File: src/rtl/servo_angle_ramp.sv
// Multi-channel servo angle ramp: each channel slews its angle toward an
// open/closed target by at most STEP per shared tick, pulsing done on arrival.
module servo_angle_ramp #(
  parameter int CHANNELS     = 2,
  parameter int ANGLE_W      = 9,
  parameter int OPEN_ANGLE   = 220,
  parameter int CLOSED_ANGLE = 0,
  parameter int STEP         = 4,
  parameter int TICK_DIV     = 100000
) (
  input  logic                        clock,
  input  logic                        reset,
  input  logic                        cmd_valid,
  input  logic [2:0]                  cmd_chan,
  input  logic [31:0]                 servoControl,
  output logic                        cmd_ready,
  output logic                        cmd_err,
  output logic [CHANNELS*ANGLE_W-1:0] angle,
  output logic [CHANNELS-1:0]         busy,
  output logic [CHANNELS-1:0]         done
);

  localparam int CNT_W = $clog2(TICK_DIV);
  localparam logic [CNT_W-1:0]   CNT_MAX  = CNT_W'(TICK_DIV - 1);
  localparam logic [ANGLE_W-1:0] OPEN_A   = OPEN_ANGLE[ANGLE_W-1:0];
  localparam logic [ANGLE_W-1:0] CLOSED_A = CLOSED_ANGLE[ANGLE_W-1:0];
  localparam logic [ANGLE_W:0]   STEP_X   = STEP[ANGLE_W:0];

  typedef enum logic {IDLE = 1'b0, RAMP = 1'b1} state_t;

  logic [CNT_W-1:0]   cnt_reg;
  logic               tick;
  logic               accept;
  logic               bad_chan;
  logic [3:0]         chan_x;
  logic [ANGLE_W-1:0] target_cmd;
  logic               cmd_err_reg;

  assign cmd_ready  = ~reset;
  assign accept     = cmd_valid & cmd_ready;
  assign chan_x     = {1'b0, cmd_chan};
  assign bad_chan   = chan_x >= 4'(CHANNELS);
  assign target_cmd = (servoControl == 32'd1) ? OPEN_A : CLOSED_A;
  assign tick       = (cnt_reg == CNT_MAX);
  assign cmd_err    = cmd_err_reg;

  // Shared tick counter; every channel steps on the same edges.
  always_ff @(posedge clock or posedge reset) begin
    if (reset) begin
      cnt_reg     <= '0;
      cmd_err_reg <= 1'b0;
    end else begin
      cnt_reg     <= tick ? '0 : cnt_reg + 1'b1;
      cmd_err_reg <= accept & bad_chan;
    end
  end

  for (genvar gi = 0; gi < CHANNELS; gi++) begin : g_chan
    state_t             state_reg, state_next;
    logic [ANGLE_W-1:0] angle_reg, angle_next;
    logic [ANGLE_W-1:0] target_reg, target_next;
    logic               done_reg, done_next;
    logic               hit;
    logic [ANGLE_W:0]   up_sum, dn_val;
    logic [ANGLE_W-1:0] stepped;

    assign hit = accept && (cmd_chan == 3'(gi));

    // One extra bit catches overflow above the target and underflow below zero.
    always_comb begin
      up_sum = {1'b0, angle_reg} + STEP_X;
      dn_val = {1'b0, angle_reg} - STEP_X;
      if (target_reg > angle_reg) begin
        stepped = (up_sum >= {1'b0, target_reg}) ? target_reg : up_sum[ANGLE_W-1:0];
      end else begin
        stepped = (dn_val[ANGLE_W] || (dn_val[ANGLE_W-1:0] <= target_reg))
                  ? target_reg : dn_val[ANGLE_W-1:0];
      end
    end

    // A command on this channel takes priority over a coincident tick step.
    always_comb begin
      state_next  = state_reg;
      angle_next  = angle_reg;
      target_next = target_reg;
      done_next   = 1'b0;
      if (hit) begin
        target_next = target_cmd;
        if (target_cmd == angle_reg) begin
          state_next = IDLE;
          done_next  = 1'b1;
        end else begin
          state_next = RAMP;
        end
      end else if ((state_reg == RAMP) && tick) begin
        angle_next = stepped;
        if (stepped == target_reg) begin
          state_next = IDLE;
          done_next  = 1'b1;
        end
      end
    end

    always_ff @(posedge clock or posedge reset) begin
      if (reset) begin
        state_reg  <= IDLE;
        angle_reg  <= CLOSED_A;
        target_reg <= CLOSED_A;
        done_reg   <= 1'b0;
      end else begin
        state_reg  <= state_next;
        angle_reg  <= angle_next;
        target_reg <= target_next;
        done_reg   <= done_next;
      end
    end

    assign angle[gi*ANGLE_W +: ANGLE_W] = angle_reg;
    assign busy[gi]                     = (state_reg == RAMP);
    assign done[gi]                     = done_reg;
  end

endmodule

File: config.mk
export PLATFORM = asap7
export DESIGN_NAME = servo_angle_ramp
export DESIGN_NICKNAME = d
export VERILOG_FILES = /design/src/rtl/servo_angle_ramp.sv
export SDC_FILE = /design/constraint.sdc
export NUM_CORES = 1
export LEC_CHECK = 0
export BUFFER_PORTS_ARGS = -buffer_cell BUFx4_ASAP7_75t_R
export CAP_MARGIN = 20
export CORE_ASPECT_RATIO = 0.6
export CORE_MARGIN = 1.2
export CORE_UTILIZATION = 57
export CORNER = BC
export DETAILED_ROUTE_END_ITERATION = 12
export GPL_TIMING_DRIVEN = 1
export PLACE_DENSITY = 0.83
export SYNTH_ARGS = -nofsm -noshare
export SYNTH_HDL_FRONTEND = slang
export SYNTH_SLANG_ARGS = --single-unit
File: constraint.sdc
# times in ps, capacitances in fF
create_clock -name clock -period 450 [get_ports clock]
set_clock_uncertainty 20 [all_clocks]
set_input_delay 90 -clock clock [delete_from_list [all_inputs] [get_ports clock]]
set_output_delay 90 -clock clock [all_outputs]
set_load 1 [all_outputs]
# After elaboration in Yosys (flattened, before gate mapping)

Index checks and enable logic that the tools add are counted.
Widths: inputs -> output; s select.

Add/sub/neg operators: 5
Bitwise logic cells: 5
Equality and inequality tests: 7
Reduce and logical (&&, ||, !) cells: 15
Multiplexer cells: 24
$lt $le $gt $ge: 7

Operator list:

| cell                  | count |
|---|---|
| $mux 9                | 6 |
| $eq 32x1->1 const B   | 1 |
| $add 9x3->10 const B  | 2 |
| $ge 10x9->1           | 2 |
| $sub 9x3->10 const B  | 2 |
| $eq 8x9->1            | 2 |
| $eq 9x9->1            | 2 |
| $gt 9x9->1            | 2 |
| $le 9x9->1            | 2 |
| $add 17x1->17 const B | 1 |
| $eq 17x17->1 const B  | 1 |
| $mux 17               | 1 |
| $mux 1                | 16 |
| $mux 8                | 1 |
| $reduce_and 2->1      | 4 |
| $reduce_bool 2->1     | 4 |
| $logic_and 1x1->1     | 4 |
| $eq 3x1->1 const B    | 1 |
| $ge 3x2->1 const B    | 1 |
| $logic_not 3->1       | 1 |
| $not 1->1             | 3 |
| $and 1x1->1           | 2 |
| $logic_or 1x1->1      | 2 |

Output and inout bits: 24
Input port bits: 38
Flip-flop bits (word level): 58
Logic and storage cells: 73

# Depth between registers and ports, before layout

Gate-level depths: netlist of the first run.

Depth after elaboration: 9
Depth in mapped cells: 9
Gate-level depth less buffers: 8

# Worst setup path after synthesis of the first run

Ideal clock, no wire load.

Path kind: input-to-reg
Start point: in reset
End point: reg g_chan[1].angle_reg[4]
Data required time: 414.7 ps
Arrival: 333.6 ps
Path slack: 81.2 ps
Stages on the path: 7
Cell sequence: INVx1 AND4x1 NOR2x1 NAND2x1 INVx1 AND3x1 AOI21x1

Longest elaborated chain between the ends: 5

RTL lines:

| item                       | line | RTL |
|---|---|---|
| from (decl)                | 12   | `input logic reset,` |
| $not 1->1                  | 39   | `assign cmd_ready = ~reset;` |
| $and 1x1->1                | 40   | `assign accept = cmd_valid & cmd_ready;` |
| $logic_and 1x1->1          | 67   | `assign hit = accept && (cmd_chan == 3'(gi));` |
| $not 1->1 (no line)        | n/a  |  |
| $reduce_and 2->1 (no line) | n/a  |  |
| to (signal assigned)       | 112  | `angle_reg <= angle_next;` |
| to (decl)                  | 60   | `logic [ANGLE_W-1:0] angle_reg, angle_next;` |

No other way between the ends.
A chain may end at the register's enable or synchronous reset.

# Final worst setup path of the first run

Start point: reg g_chan[1].angle_reg[2]
End point: reg g_chan[1].done_reg

Longest elaborated chain between the ends: 9
Elaborated cells on any way between the ends: 15
Those cells by class: 2 x add/sub; 3 x order compare; 2 x eq/ne; 7 x mux; 1 x reduce/logical

RTL lines:

| item                    | line | RTL |
|---|---|---|
| $sub 9x3->10            | 72   | `dn_val = {1'b0, angle_reg} - STEP_X;` |
| $le 9x9->1              | 76   | `stepped = (dn_val[ANGLE_W] \|\| (dn_val[ANGLE_W-1:0] <= target_reg))` |
| $logic_or 1x1->1        | 76   |  |
| $mux 9                  | 77   | `? target_reg : dn_val[ANGLE_W-1:0];` |
| $mux 9                  | 73   | `if (target_reg > angle_reg) begin` |
| $eq 9x9->1              | 97   | `if (stepped == target_reg) begin` |
| $mux 1                  | 97   |  |
| $mux 1                  | 95   | `end else if ((state_reg == RAMP) && tick) begin` |
| $mux 1 (*)              | 87   | `if (hit) begin` |
| net g_chan[1].done_next | 62   | `logic done_reg, done_next;` |
| to (signal assigned)    | 114  | `done_reg <= done_next;` |
| to (decl)               | 62   |  |

The timed path passes the listed nets; every way through them passes the cells marked *.

==> results of run 1 <==
-- cells by family after synthesis --
family | count (synthesis) | share of synthesized area, %
flops | 42 | 35.8
other cells | 1 | 0.0983
simple gates | 129 | 28.1
buf+inv | 56 | 6.81
compound gates | 83 | 20.6
xor+xnor | 24 | 8.65
-- critical path, cell delays in order, from the launching register on --
cell,delay [ps]
DFFASRHQNx1,73
XOR2x2,36
AND5x2,34
AOI211x1,19
OR3x2,35
AO33x2,35
OR5x1,32
AO21x1,20
OAI21x1,10
-- power by group through the flow --
stage	clock (µW)	combinational, µW	sequential [µW]
detailed placement	0	49.9	97.0
finish	78.5	50.6	94.4
global route	83.3	52.6	94.4
CTS	79.9	49.9	94.3
global placement	0	49.7	96.9
floorplan	0	36.0	95.3
-- area by class of cell --
class | count | area share (%)
sequential | 42 | 29.8
multi-input combinational | 236 | 47.7
tie | 42 | 3.43
inverter | 41 | 3.35
tap | 48 | 2.62
clock inverter | 1 | 0.136
clock buffer | 7 | 1.23
timing repair buffer | 62 | 11.8
-- placed cells by master (no fill, tap or decap), drive strengths merged --
| cell | instances |
|---|---|
| BUF | 69 |
| DFFASRHQN | 42 |
| TIEHI | 42 |
| INV | 42 |
| AO21 | 31 |
| AND2 | 23 |
| OR3 | 19 |
| NOR2 | 18 |
| OA21 | 17 |
| NAND2 | 15 |
| OR4 | 13 |
| XNOR2 | 12 |
| XOR2 | 12 |
| AND3 | 10 |
| OA211 | 10 |
| AOI21 | 9 |
| AND5 | 9 |
| OR5 | 8 |
| OR2 | 7 |
| AND4 | 6 |
| OAI21 | 6 |
| AOI211 | 4 |
| AO211 | 2 |
| OA31 | 1 |
| AO33 | 1 |
| NOR3 | 1 |
| OA22 | 1 |
| AO32 | 1 |
-- per-stage QoR --
stage / cell area (µm²) / instances / hold WS (ps) / power (µW) / worst slack, ps
after floorplan: 46.3 / 376 / 18.1 / 131 / 81.2
after global placement: 52.8 / 471 / 19.1 / 147 / 134
after detailed placement: 52.8 / 471 / 19.6 / 147 / 128
after CTS: 53.5 / 479 / 19.7 / 224 / 126
after global routing: 53.5 / 479 / 20.8 / 230 / 117
final: 53.5 / 479 / 19.7 / 224 / 123
-- layer usage --
metal	vias up	share of wire, %	GRT usage, %
M3	367	39	14.6
M5	0	2.4	2.06
M7	-	0	0
M4	30	17	3.39
M1	1320	-	-
M2	1879	41	25.6
M6	0	0	0
-- worst paths after layout --
path	end
hold / removal	g_chan[0].state_reg$_DFFE_PP0P_
hold reg to reg	g_chan[0].state_reg$_DFFE_PP0P_
max in group asynchronous	cnt_reg[8]$_DFF_PP0_
setup reg to reg	g_chan[1].done_reg$_DFF_PP0_
setup / recovery	g_chan[1].done_reg$_DFF_PP0_
min in group asynchronous	g_chan[1].angle_reg[7]$_DFFE_PP0P_
==> impl_results.md, run 1 <==
- Status: completed
- Resized cells post-CTS: 0
- R2R cell count: 8
- Layout area overhead: 20.2%
- DRC errors left: 0
- Fill cells: a little under 400
- Hold_sp: g_chan[0].state_reg$_DFFE_PP0P_
- Synth Flop Type: DFFASRHQNx1
- Drt first pass iters: 4
- WHS Path Cells: 1
- Synth area leaders: DFFASRHQNx1 36%, AO21x1 6.1%, AND2x2 4.5%, XNOR2x2 4.3%, XOR2x2 4.3%
- Insertion delay of the later-clocked pin in the worst-skew pair: 43 ps
- DIE HEIGHT: around 9.2 µm
- Clk root buf: BUFx4
- Slew Viols, Final: 0
- Io pins: 62
- Share of flip-flops with an asynchronous set or reset: 100%
- Initial DRC Count: 82
- Internal: about 150 µW
- Deepest level of the CTS H-tree: 2
- Total CTS buffers: 5
- CTS Buffer Depth: 2
- Total GRT Usage: 9.28%
- Crit Path Max Fanout: 13
- First-pass GRT wire length: 1540 µm
- RSZ-0062 raised after global routing: no
- Nets: between 400 and 500
- Worst Path Arrival: ~340 ps
- Post-Syn Area: ~45 µm²
- CTS Sinks: 42
- Top-area cell type share of the netlist area: about 36%
- R2R setup slack: about 120 ps
- Die area: about 130 µm²
- GP Congestion: ~0.62
- Post-CTS Setup Inserts: 0
- Chip width: about 14 µm
- Critical path origin: g_chan[1].angle_reg[2]$_DFFE_PP0P_
- DRT M2 WL: approximately 400 µm
- Vias: 3596
- Synth unique cells: 35
- Util after Layout: 72.8%
- Post-route antenna net violation count: 0
- Average cell area after synthesis: 0.133 µm²
- # port buffers: between 60 and 70
- Worst Hold Class: reg -> reg
- Power share of the clock group: between 30% and 40%
- FF-to-FF Start: g_chan[1].angle_reg[2]$_DFFE_PP0P_
- M4 wire len: between 150 and 200 µm
- Hold_buf cts: 0
- Most instantiated cells after synthesis: 42 x DFFASRHQNx1, 41 x INVx1, 31 x AO21x1, 23 x AND2x2, 18 x NOR2x1
- # setup viols final: 0
- M3 wire len: 377 µm
- Max cap viols: 0
- Detailed-route wire length: between 900 and 1000 µm
- Setup TNS: 0 ps
- Synth warn: 1
- FMAX: between 3000 and 4000 MHz
- Power density cells: about 4200 mW/mm²
- Lkg Pwr: roughly 0.033 µW
- Routed wire per std cell: a little over 2 µm
- Most numerous cell in the Yosys netlist: DFFASRHQNx1
- Comb power frac: 22.6%
- Slew Limit Headroom: roughly two thirds
- Register area: between 15 and 20 µm²
- Crit path launch type: flip-flop
- Worst Tran Pin Value: approximately 110 ps
- Sequential area share after synthesis: a little over a third
- Switching part of the total power: 31.9%
- Core area: around 73 µm²
- Post-synthesis register bit count: 42
- Detail Placement HPWL: a little under 800 µm
- Vias/cell: around 7.5
- Area of the multi-input gates: roughly 26 µm²
- Share of layout cells above drive strength 1: 37.8%
- P_sw: between 70 and 80 µW
- Clock slew at the register clock pins of the worst setup and hold paths: 18 ps
- Row count: 24
- Worst VDD drop: 1.55 mV
- Inserted Diodes: 0
- Post-synth top area cell: DFFASRHQNx1
- Largest net degree at the start of global routing: 45
- Ratio of final minimum period to clock period: about 73%
- Final Critical Period: between 300 and 400 ps
- Vias in the first global route: around 3100
- Hold Fails Final Rpt: 0
- Max reg flops: 18
- Worst setup EP type: flip-flop
- Synthesized instance count: about 340
- Worst EP required: about 460 ps
- Starting density of the core: about three fifths
- Flop pwr share: between 40% and 50%
- Overflow after GRT: 0
- CTS tree: built
- CP Class: reg -> reg
Power figures use the tool's default switching activity.
==> run 2, diff against run 1 <==
==> constraint.sdc (replaced) <==
# times in ps, capacitances in fF
create_clock -name clock -period 320 [get_ports clock]
set_clock_uncertainty 20 [all_clocks]
set_input_delay 64 -clock clock [delete_from_list [all_inputs] [get_ports clock]]
set_output_delay 64 -clock clock [all_outputs]
set_load 1 [all_outputs]
==> run 2 against run 1 <==
Effect of this change: critical path type unchanged; critical path depth is the same; design area is 2.6% higher; utilization rose by 1.9 points; via count is 1.8% higher; count of clock-buffer cells in the layout did not move; global-route usage grew 0.12 points; final cell count up 2.5%; largest power group is now clock; register-to-register slack worse by 110 ps; sequential power increased by 39%.
==> impl_results.md, run 2 (synthesis gave the netlist of run 1 again) <==
- DIE HEIGHT: about 9 µm
- Flop pwr share: a little under two fifths
- Detail Placement HPWL: 800 µm
- Max cap viols: 0
- Resized cells post-CTS: 0
- Ratio of final minimum period to clock period: 97.3%
- Nets: 480
- Core area: between 70 and 80 µm²
- Vias: ~3700
- Power share of the clock group: between 40% and 50%
- Worst Hold Class: reg -> reg
- FF-to-FF Start: cnt_reg[3]$_DFF_PP0_
- Largest delay share family, worst path: simple AND/OR/NAND/NOR gates
- Top Layer Used: M5
- Power density cells: around 6400 mW/mm²
- Clk root buf: BUFx4
- DRC errors left: 0
- Chip width: roughly 14 µm
- Hold_sp: g_chan[0].state_reg$_DFFE_PP0P_
- Switching part of the total power: 29.2%
- Starting density of the core: about three fifths
- Worst setup EP type: flip-flop
- GP Congestion: between 0.6 and 0.7
- Die area: between 100 and 150 µm²
- Max reg flops: 18
- M3 wire len: around 400 µm
- CP Class: reg -> reg
- Reg2reg end: cnt_reg[15]$_DFF_PP0_
- Critical path buffer and inverter count: 0
- Io pins: 62
- Routed wire per std cell: 2.04 µm
- Crit path launch type: flip-flop
- Deepest level of the CTS H-tree: 2
- FMAX: about 3200 MHz
- Commonest non-fill, non-tap cell in the layout: BUFx4
- Clock slew at the register clock pins of the worst setup and hold paths: 19 ps
- CTS Buffer Depth: 2
- Share of layout cells above drive strength 1: between 30% and 40%
- Largest net degree at the start of global routing: 45
- Hold_buf cts: 0
- DRT M2 WL: about 420 µm
- Vias in the first global route: 3138
- Finished Cell Area: about 55 µm²
- Row count: 24
- Slowest-stage cell, CP: DFFASRHQNx1
- Util after Layout: approximately 75%
- Post-route antenna net violation count: 0
- Final Critical Period: ~310 ps
- Critical path, cell by cell: OR5x1, OR2x6, OR4x2, OR3x2, OR3x2, OR3x2, XNOR2x2, AND2x2
- Hold WS: 19.8 ps
- WHS Path Cells: 1
- Insertion delay of the later-clocked pin in the worst-skew pair: approximately 43 ps
- Setup TNS: 0 ps
- Crit Path Max Fanout: 5
- Initial DRC Count: 83
- # setup viols final: 0
- Final Power: around 350 µW
- First-pass GRT wire length: between 1500 and 2000 µm
- M4 wire len: 158 µm
- P_sw: slightly above 100 µW
- Vias/cell: 7.45
- Status: completed
- Slew Limit Headroom: 64.6%
- Layout area overhead: 23.3%
- Commonest non-fill, non-tap cells in the layout: 66 x BUFx4, 42 x DFFASRHQNx1, 42 x TIEHIx1
- Most frequent cell on the critical path: OR3x2
- Total CTS buffers: 5
- Comb power frac: a little over a fifth
- Worst VDD drop: 2.86 mV
- Inserted Diodes: 0
- Hold Fails Final Rpt: 0
- Internal: 250 µW
- Total GRT Usage: 9.41%
- Lkg Pwr: approximately 0.035 µW
- Hold Path End: g_chan[0].state_reg$_DFFE_PP0P_
- CTS Sinks: 42
- R2R setup slack: between 8 and 9 ps
- Post-CTS Setup Inserts: 0
- Overflow after GRT: 0
- Worst Tran Pin Value: about 110 ps
- Drt first pass iters: 4
- R2R cell count: 8
- Slew Viols, Final: 0
- Dpl cell area: 53.8 µm²
- Worst EP required: around 330 ps
- # port buffers: slightly above 60
- CTS tree: built
- RSZ-0062 raised after global routing: no
- Critical path origin: cnt_reg[3]$_DFF_PP0_
- Worst Path Arrival: 320 ps
- Worst path max stage delay: approximately 49 ps
- Detailed-route wire length: about 1000 µm
run 2: power by group through the flow:
stage / logic [µW] / registers (µW) / clock network [µW]
6_report: 75.9 / 131 / 146
5_1_grt: 79.0 / 131 / 154
4_1_cts: 75.2 / 131 / 147
3_5_place_dp: 74.9 / 134 / 0
3_3_place_gp: 74.2 / 135 / 0
2_1_floorplan: 50.7 / 134 / 0
run 2: cell type report:
cell class	count	area [µm²]
multi-input cells	236	25.5
fillers	394	18.6
flip-flops and latches	42	15.9
repair buffers	74	7.36
tie cells	42	1.84
inverters	41	1.81
well taps	48	1.40
clock buffers	7	0.977
clock inverters	1	0.0729
run 2: worst max path at each step:
| stage | cells past startpoint | end | slack (ps) |
|---|---|---|---|
| 2_1_floorplan | 8 | cnt_reg[15]$_DFF_PP0_ | 14 |
| 3_3_place_gp | 8 | cnt_reg[15]$_DFF_PP0_ | 20 |
| 5_1_grt | 8 | cnt_reg[15]$_DFF_PP0_ | 5 |
| 3_5_place_dp | 8 | cnt_reg[15]$_DFF_PP0_ | 14 |
| 4_1_cts | 8 | cnt_reg[15]$_DFF_PP0_ | 11 |
| 6_report | 8 | cnt_reg[15]$_DFF_PP0_ | 9 |
run 2: through the flow:
step                      setup WS (ps)  std cells
after CTS                          11.3        491
after global routing               4.77        491
after floorplan                    14.2        376
final                              8.67        491
after detailed placement           14.5        483
after global placement             19.7        483
run 2: worst register-to-register path: cells and delay by family, from the launching register on:
family | cells | stage delay, ps
flip-flops | 1 | 49
XOR/XNOR | 1 | 23
AND/OR/NAND/NOR | 7 | 206
run 2: layer usage:
| layer | track usage, % | up-vias |
|---|---|---|
| M1 | - | 1344 |
| M2 | 25.4 | 1968 |
| M3 | 15.3 | 315 |
| M4 | 3.79 | 33 |
| M5 | 1.77 | 0 |
| M6 | 0 | 0 |
| M7 | 0 | - |
==> run 3, diff against run 2 <==
--- a/config.mk
+++ b/config.mk
@@ -9,11 +9,13 @@
 export CAP_MARGIN = 20
 export CORE_ASPECT_RATIO = 0.6
 export CORE_MARGIN = 1.2
-export CORE_UTILIZATION = 57
+export CORE_UTILIZATION = 55
 export CORNER = BC
 export DETAILED_ROUTE_END_ITERATION = 12
 export GPL_TIMING_DRIVEN = 1
-export PLACE_DENSITY = 0.83
+export PLACE_DENSITY = 0.81
+export SKIP_CTS_REPAIR_TIMING = 1
+export SLEW_MARGIN = 15
 export SYNTH_ARGS = -nofsm -noshare
 export SYNTH_HDL_FRONTEND = slang
 export SYNTH_SLANG_ARGS = --single-unit
==> run 3 against run 2 <==
Effect of this change: sequential share of layout area decreased by 0.15 points; highest routed layer unchanged; hold slack got worse by 0.40 ps; register-to-register slack improved by 2 ps; wire length decreased by 0.90%; design area increased by 0.50%; largest cell class unchanged; combinational power increased by 0.7%; final cell count increased by 1.0%; sequential cell count unchanged; maximum frequency increased by 0.72%.
==> impl_results.md, run 3 (synthesis gave the netlist of run 1 again) <==
- Worst VDD drop: 2.54 mV
- RSZ-0062 raised after global routing: no
- Largest net degree at the start of global routing: 45
- Drt first pass iters: 2
- Starting density of the core: a little under three fifths
- Initial DRC Count: approximately 110
- Finished Cell Area: 55.2 µm²
- Max cap viols: 0
- Vias: roughly 3600
- Commonest non-fill, non-tap cells in the layout: 66 x BUFx4, 42 x DFFASRHQNx1, 42 x TIEHIx1
- M4 wire len: about 170 µm
- Clk root buf: BUFx4
- Worst Hold Class: reg -> reg
- First-pass GRT wire length: around 1600 µm
- M3 wire len: ~390 µm
- DRC errors left: 0
- Deepest level of the CTS H-tree: 2
- Final Critical Period: around 300 ps
- CTS tree: built
- Dpl cell area: 54.2 µm²
- Core area: between 70 and 80 µm²
- Total CTS buffers: 5
- # setup viols final: 0
- Slew Viols, Final: 0
- Insertion delay of the later-clocked pin in the worst-skew pair: ~43 ps
- Chip width: 14.0 µm
- Crit path launch type: flip-flop
- Hold_sp: g_chan[0].state_reg$_DFFE_PP0P_
- R2R cell count: 8
- # port buffers: 61
- DIE HEIGHT: between 9 and 10 µm
- Slew Limit Headroom: roughly 68%
- Inserted Diodes: 0
- Vias in the first global route: about 3100
- Clock slew at the register clock pins of the worst setup and hold paths: 18 ps
- CTS Buffer Depth: 2
- Layout area overhead: 23.9%
- Routed wire per std cell: 2.00 µm
- Worst EP required: around 330 ps
- Worst Tran Pin Value: ~100 ps
- Die area: 131 µm²
- Share of layout cells above drive strength 1: between 40% and 50%
- Commonest non-fill, non-tap cell in the layout: BUFx4
- Setup TNS: 0 ps
- Row count: 25
- Vias/cell: 7.31
- Detailed-route wire length: between 900 and 1000 µm
- Total GRT Usage: ~9%
- Reg2reg end: cnt_reg[15]$_DFF_PP0_
- FF-to-FF Start: cnt_reg[3]$_DFF_PP0_
- Overflow after GRT: 0
- Crit Path Max Fanout: 5
- Util after Layout: between 70% and 80%
- Ratio of final minimum period to clock period: a little over nine tenths
- DRT M2 WL: 410 µm
- Power density cells: 6280 mW/mm²
- CP Class: reg -> reg
- GP Congestion: ~0.61
- Hold Path End: g_chan[0].state_reg$_DFFE_PP0P_
- Worst Path Arrival: 319 ps
- CTS Sinks: 42
- Hold Fails Final Rpt: 0
- Lkg Pwr: roughly 0.036 µW
- Worst setup EP type: flip-flop
- Post-route antenna net violation count: 0
- FMAX: 3240 MHz
- R2R setup slack: between 10 and 15 ps
- Io pins: between 60 and 70
- Detail Placement HPWL: a little over 800 µm
- Nets: roughly 480
- WHS Path Cells: 1
- Status: completed
- Max reg flops: 18
- Critical path origin: cnt_reg[3]$_DFF_PP0_
[run 3: changes by cell type in the layout (fill, tap and decap cells not counted)]
cell / delta
INVx4: +1
BUFx3: +3
INVx3: -1
BUFx12: -1
BUFx8: +1
[run 3: routing by layer]
metal	track usage, %	vias to the layer above	share of wire [%]
M1	-	1350	-
M4	3.56	26	17
M6	0	0	0
M3	14.9	325	39
M7	0	-	0
M2	25.2	1925	41
M5	1.78	0	2.1
[run 3: cell type report]
class	count	area, µm²
clock buffer	7	0.919
clock inverter	1	0.0875
fill	406	22.8
inverter	41	1.81
multi-input combinational	236	25.5
sequential	42	15.9
tap	50	1.46
tie	42	1.84
timing repair buffer	77	7.63
[run 3: worst max-delay path by stage]
| stage | endpoint | cells after the start |
|---|---|---|
| final | cnt_reg[15]$_DFF_PP0_ | 8 |
| after global routing | g_chan[1].done_reg$_DFF_PP0_ | 8 |
| after CTS | cnt_reg[15]$_DFF_PP0_ | 8 |
| after detailed placement | cnt_reg[15]$_DFF_PP0_ | 8 |
| after global placement | cnt_reg[15]$_DFF_PP0_ | 8 |
| after floorplan | cnt_reg[15]$_DFF_PP0_ | 8 |
[run 3: worst max-delay path, stage by stage (launching register included)]
cell and delay, ps:
DFFASRHQNx1 49, OR5x1 41, OR2x6 23, OR4x2 36
OR3x2 30, OR3x2 30, OR3x2 30, XNOR2x2 22
AND2x2 14
[run 3: metrics by stage]
step                      hold WS [ps]  worst slack (ps)  power, µW  instances
after floorplan                   18.1              14.2        185        376
after global placement            19.1              19.8        209        488
after detailed placement          19.4              15.8        209        488
after CTS                         19.4              12.6        347        496
after global routing              21.7              6.46        358        496
final                             19.4              10.9        347        496
[run 3: where the power goes]
group	internal, µW	leakage [µW]	switching (µW)
logic	40.0	0.0301	36.3
clock network	74.4	0.000826	65.1
registers	129	0.00457	1.92
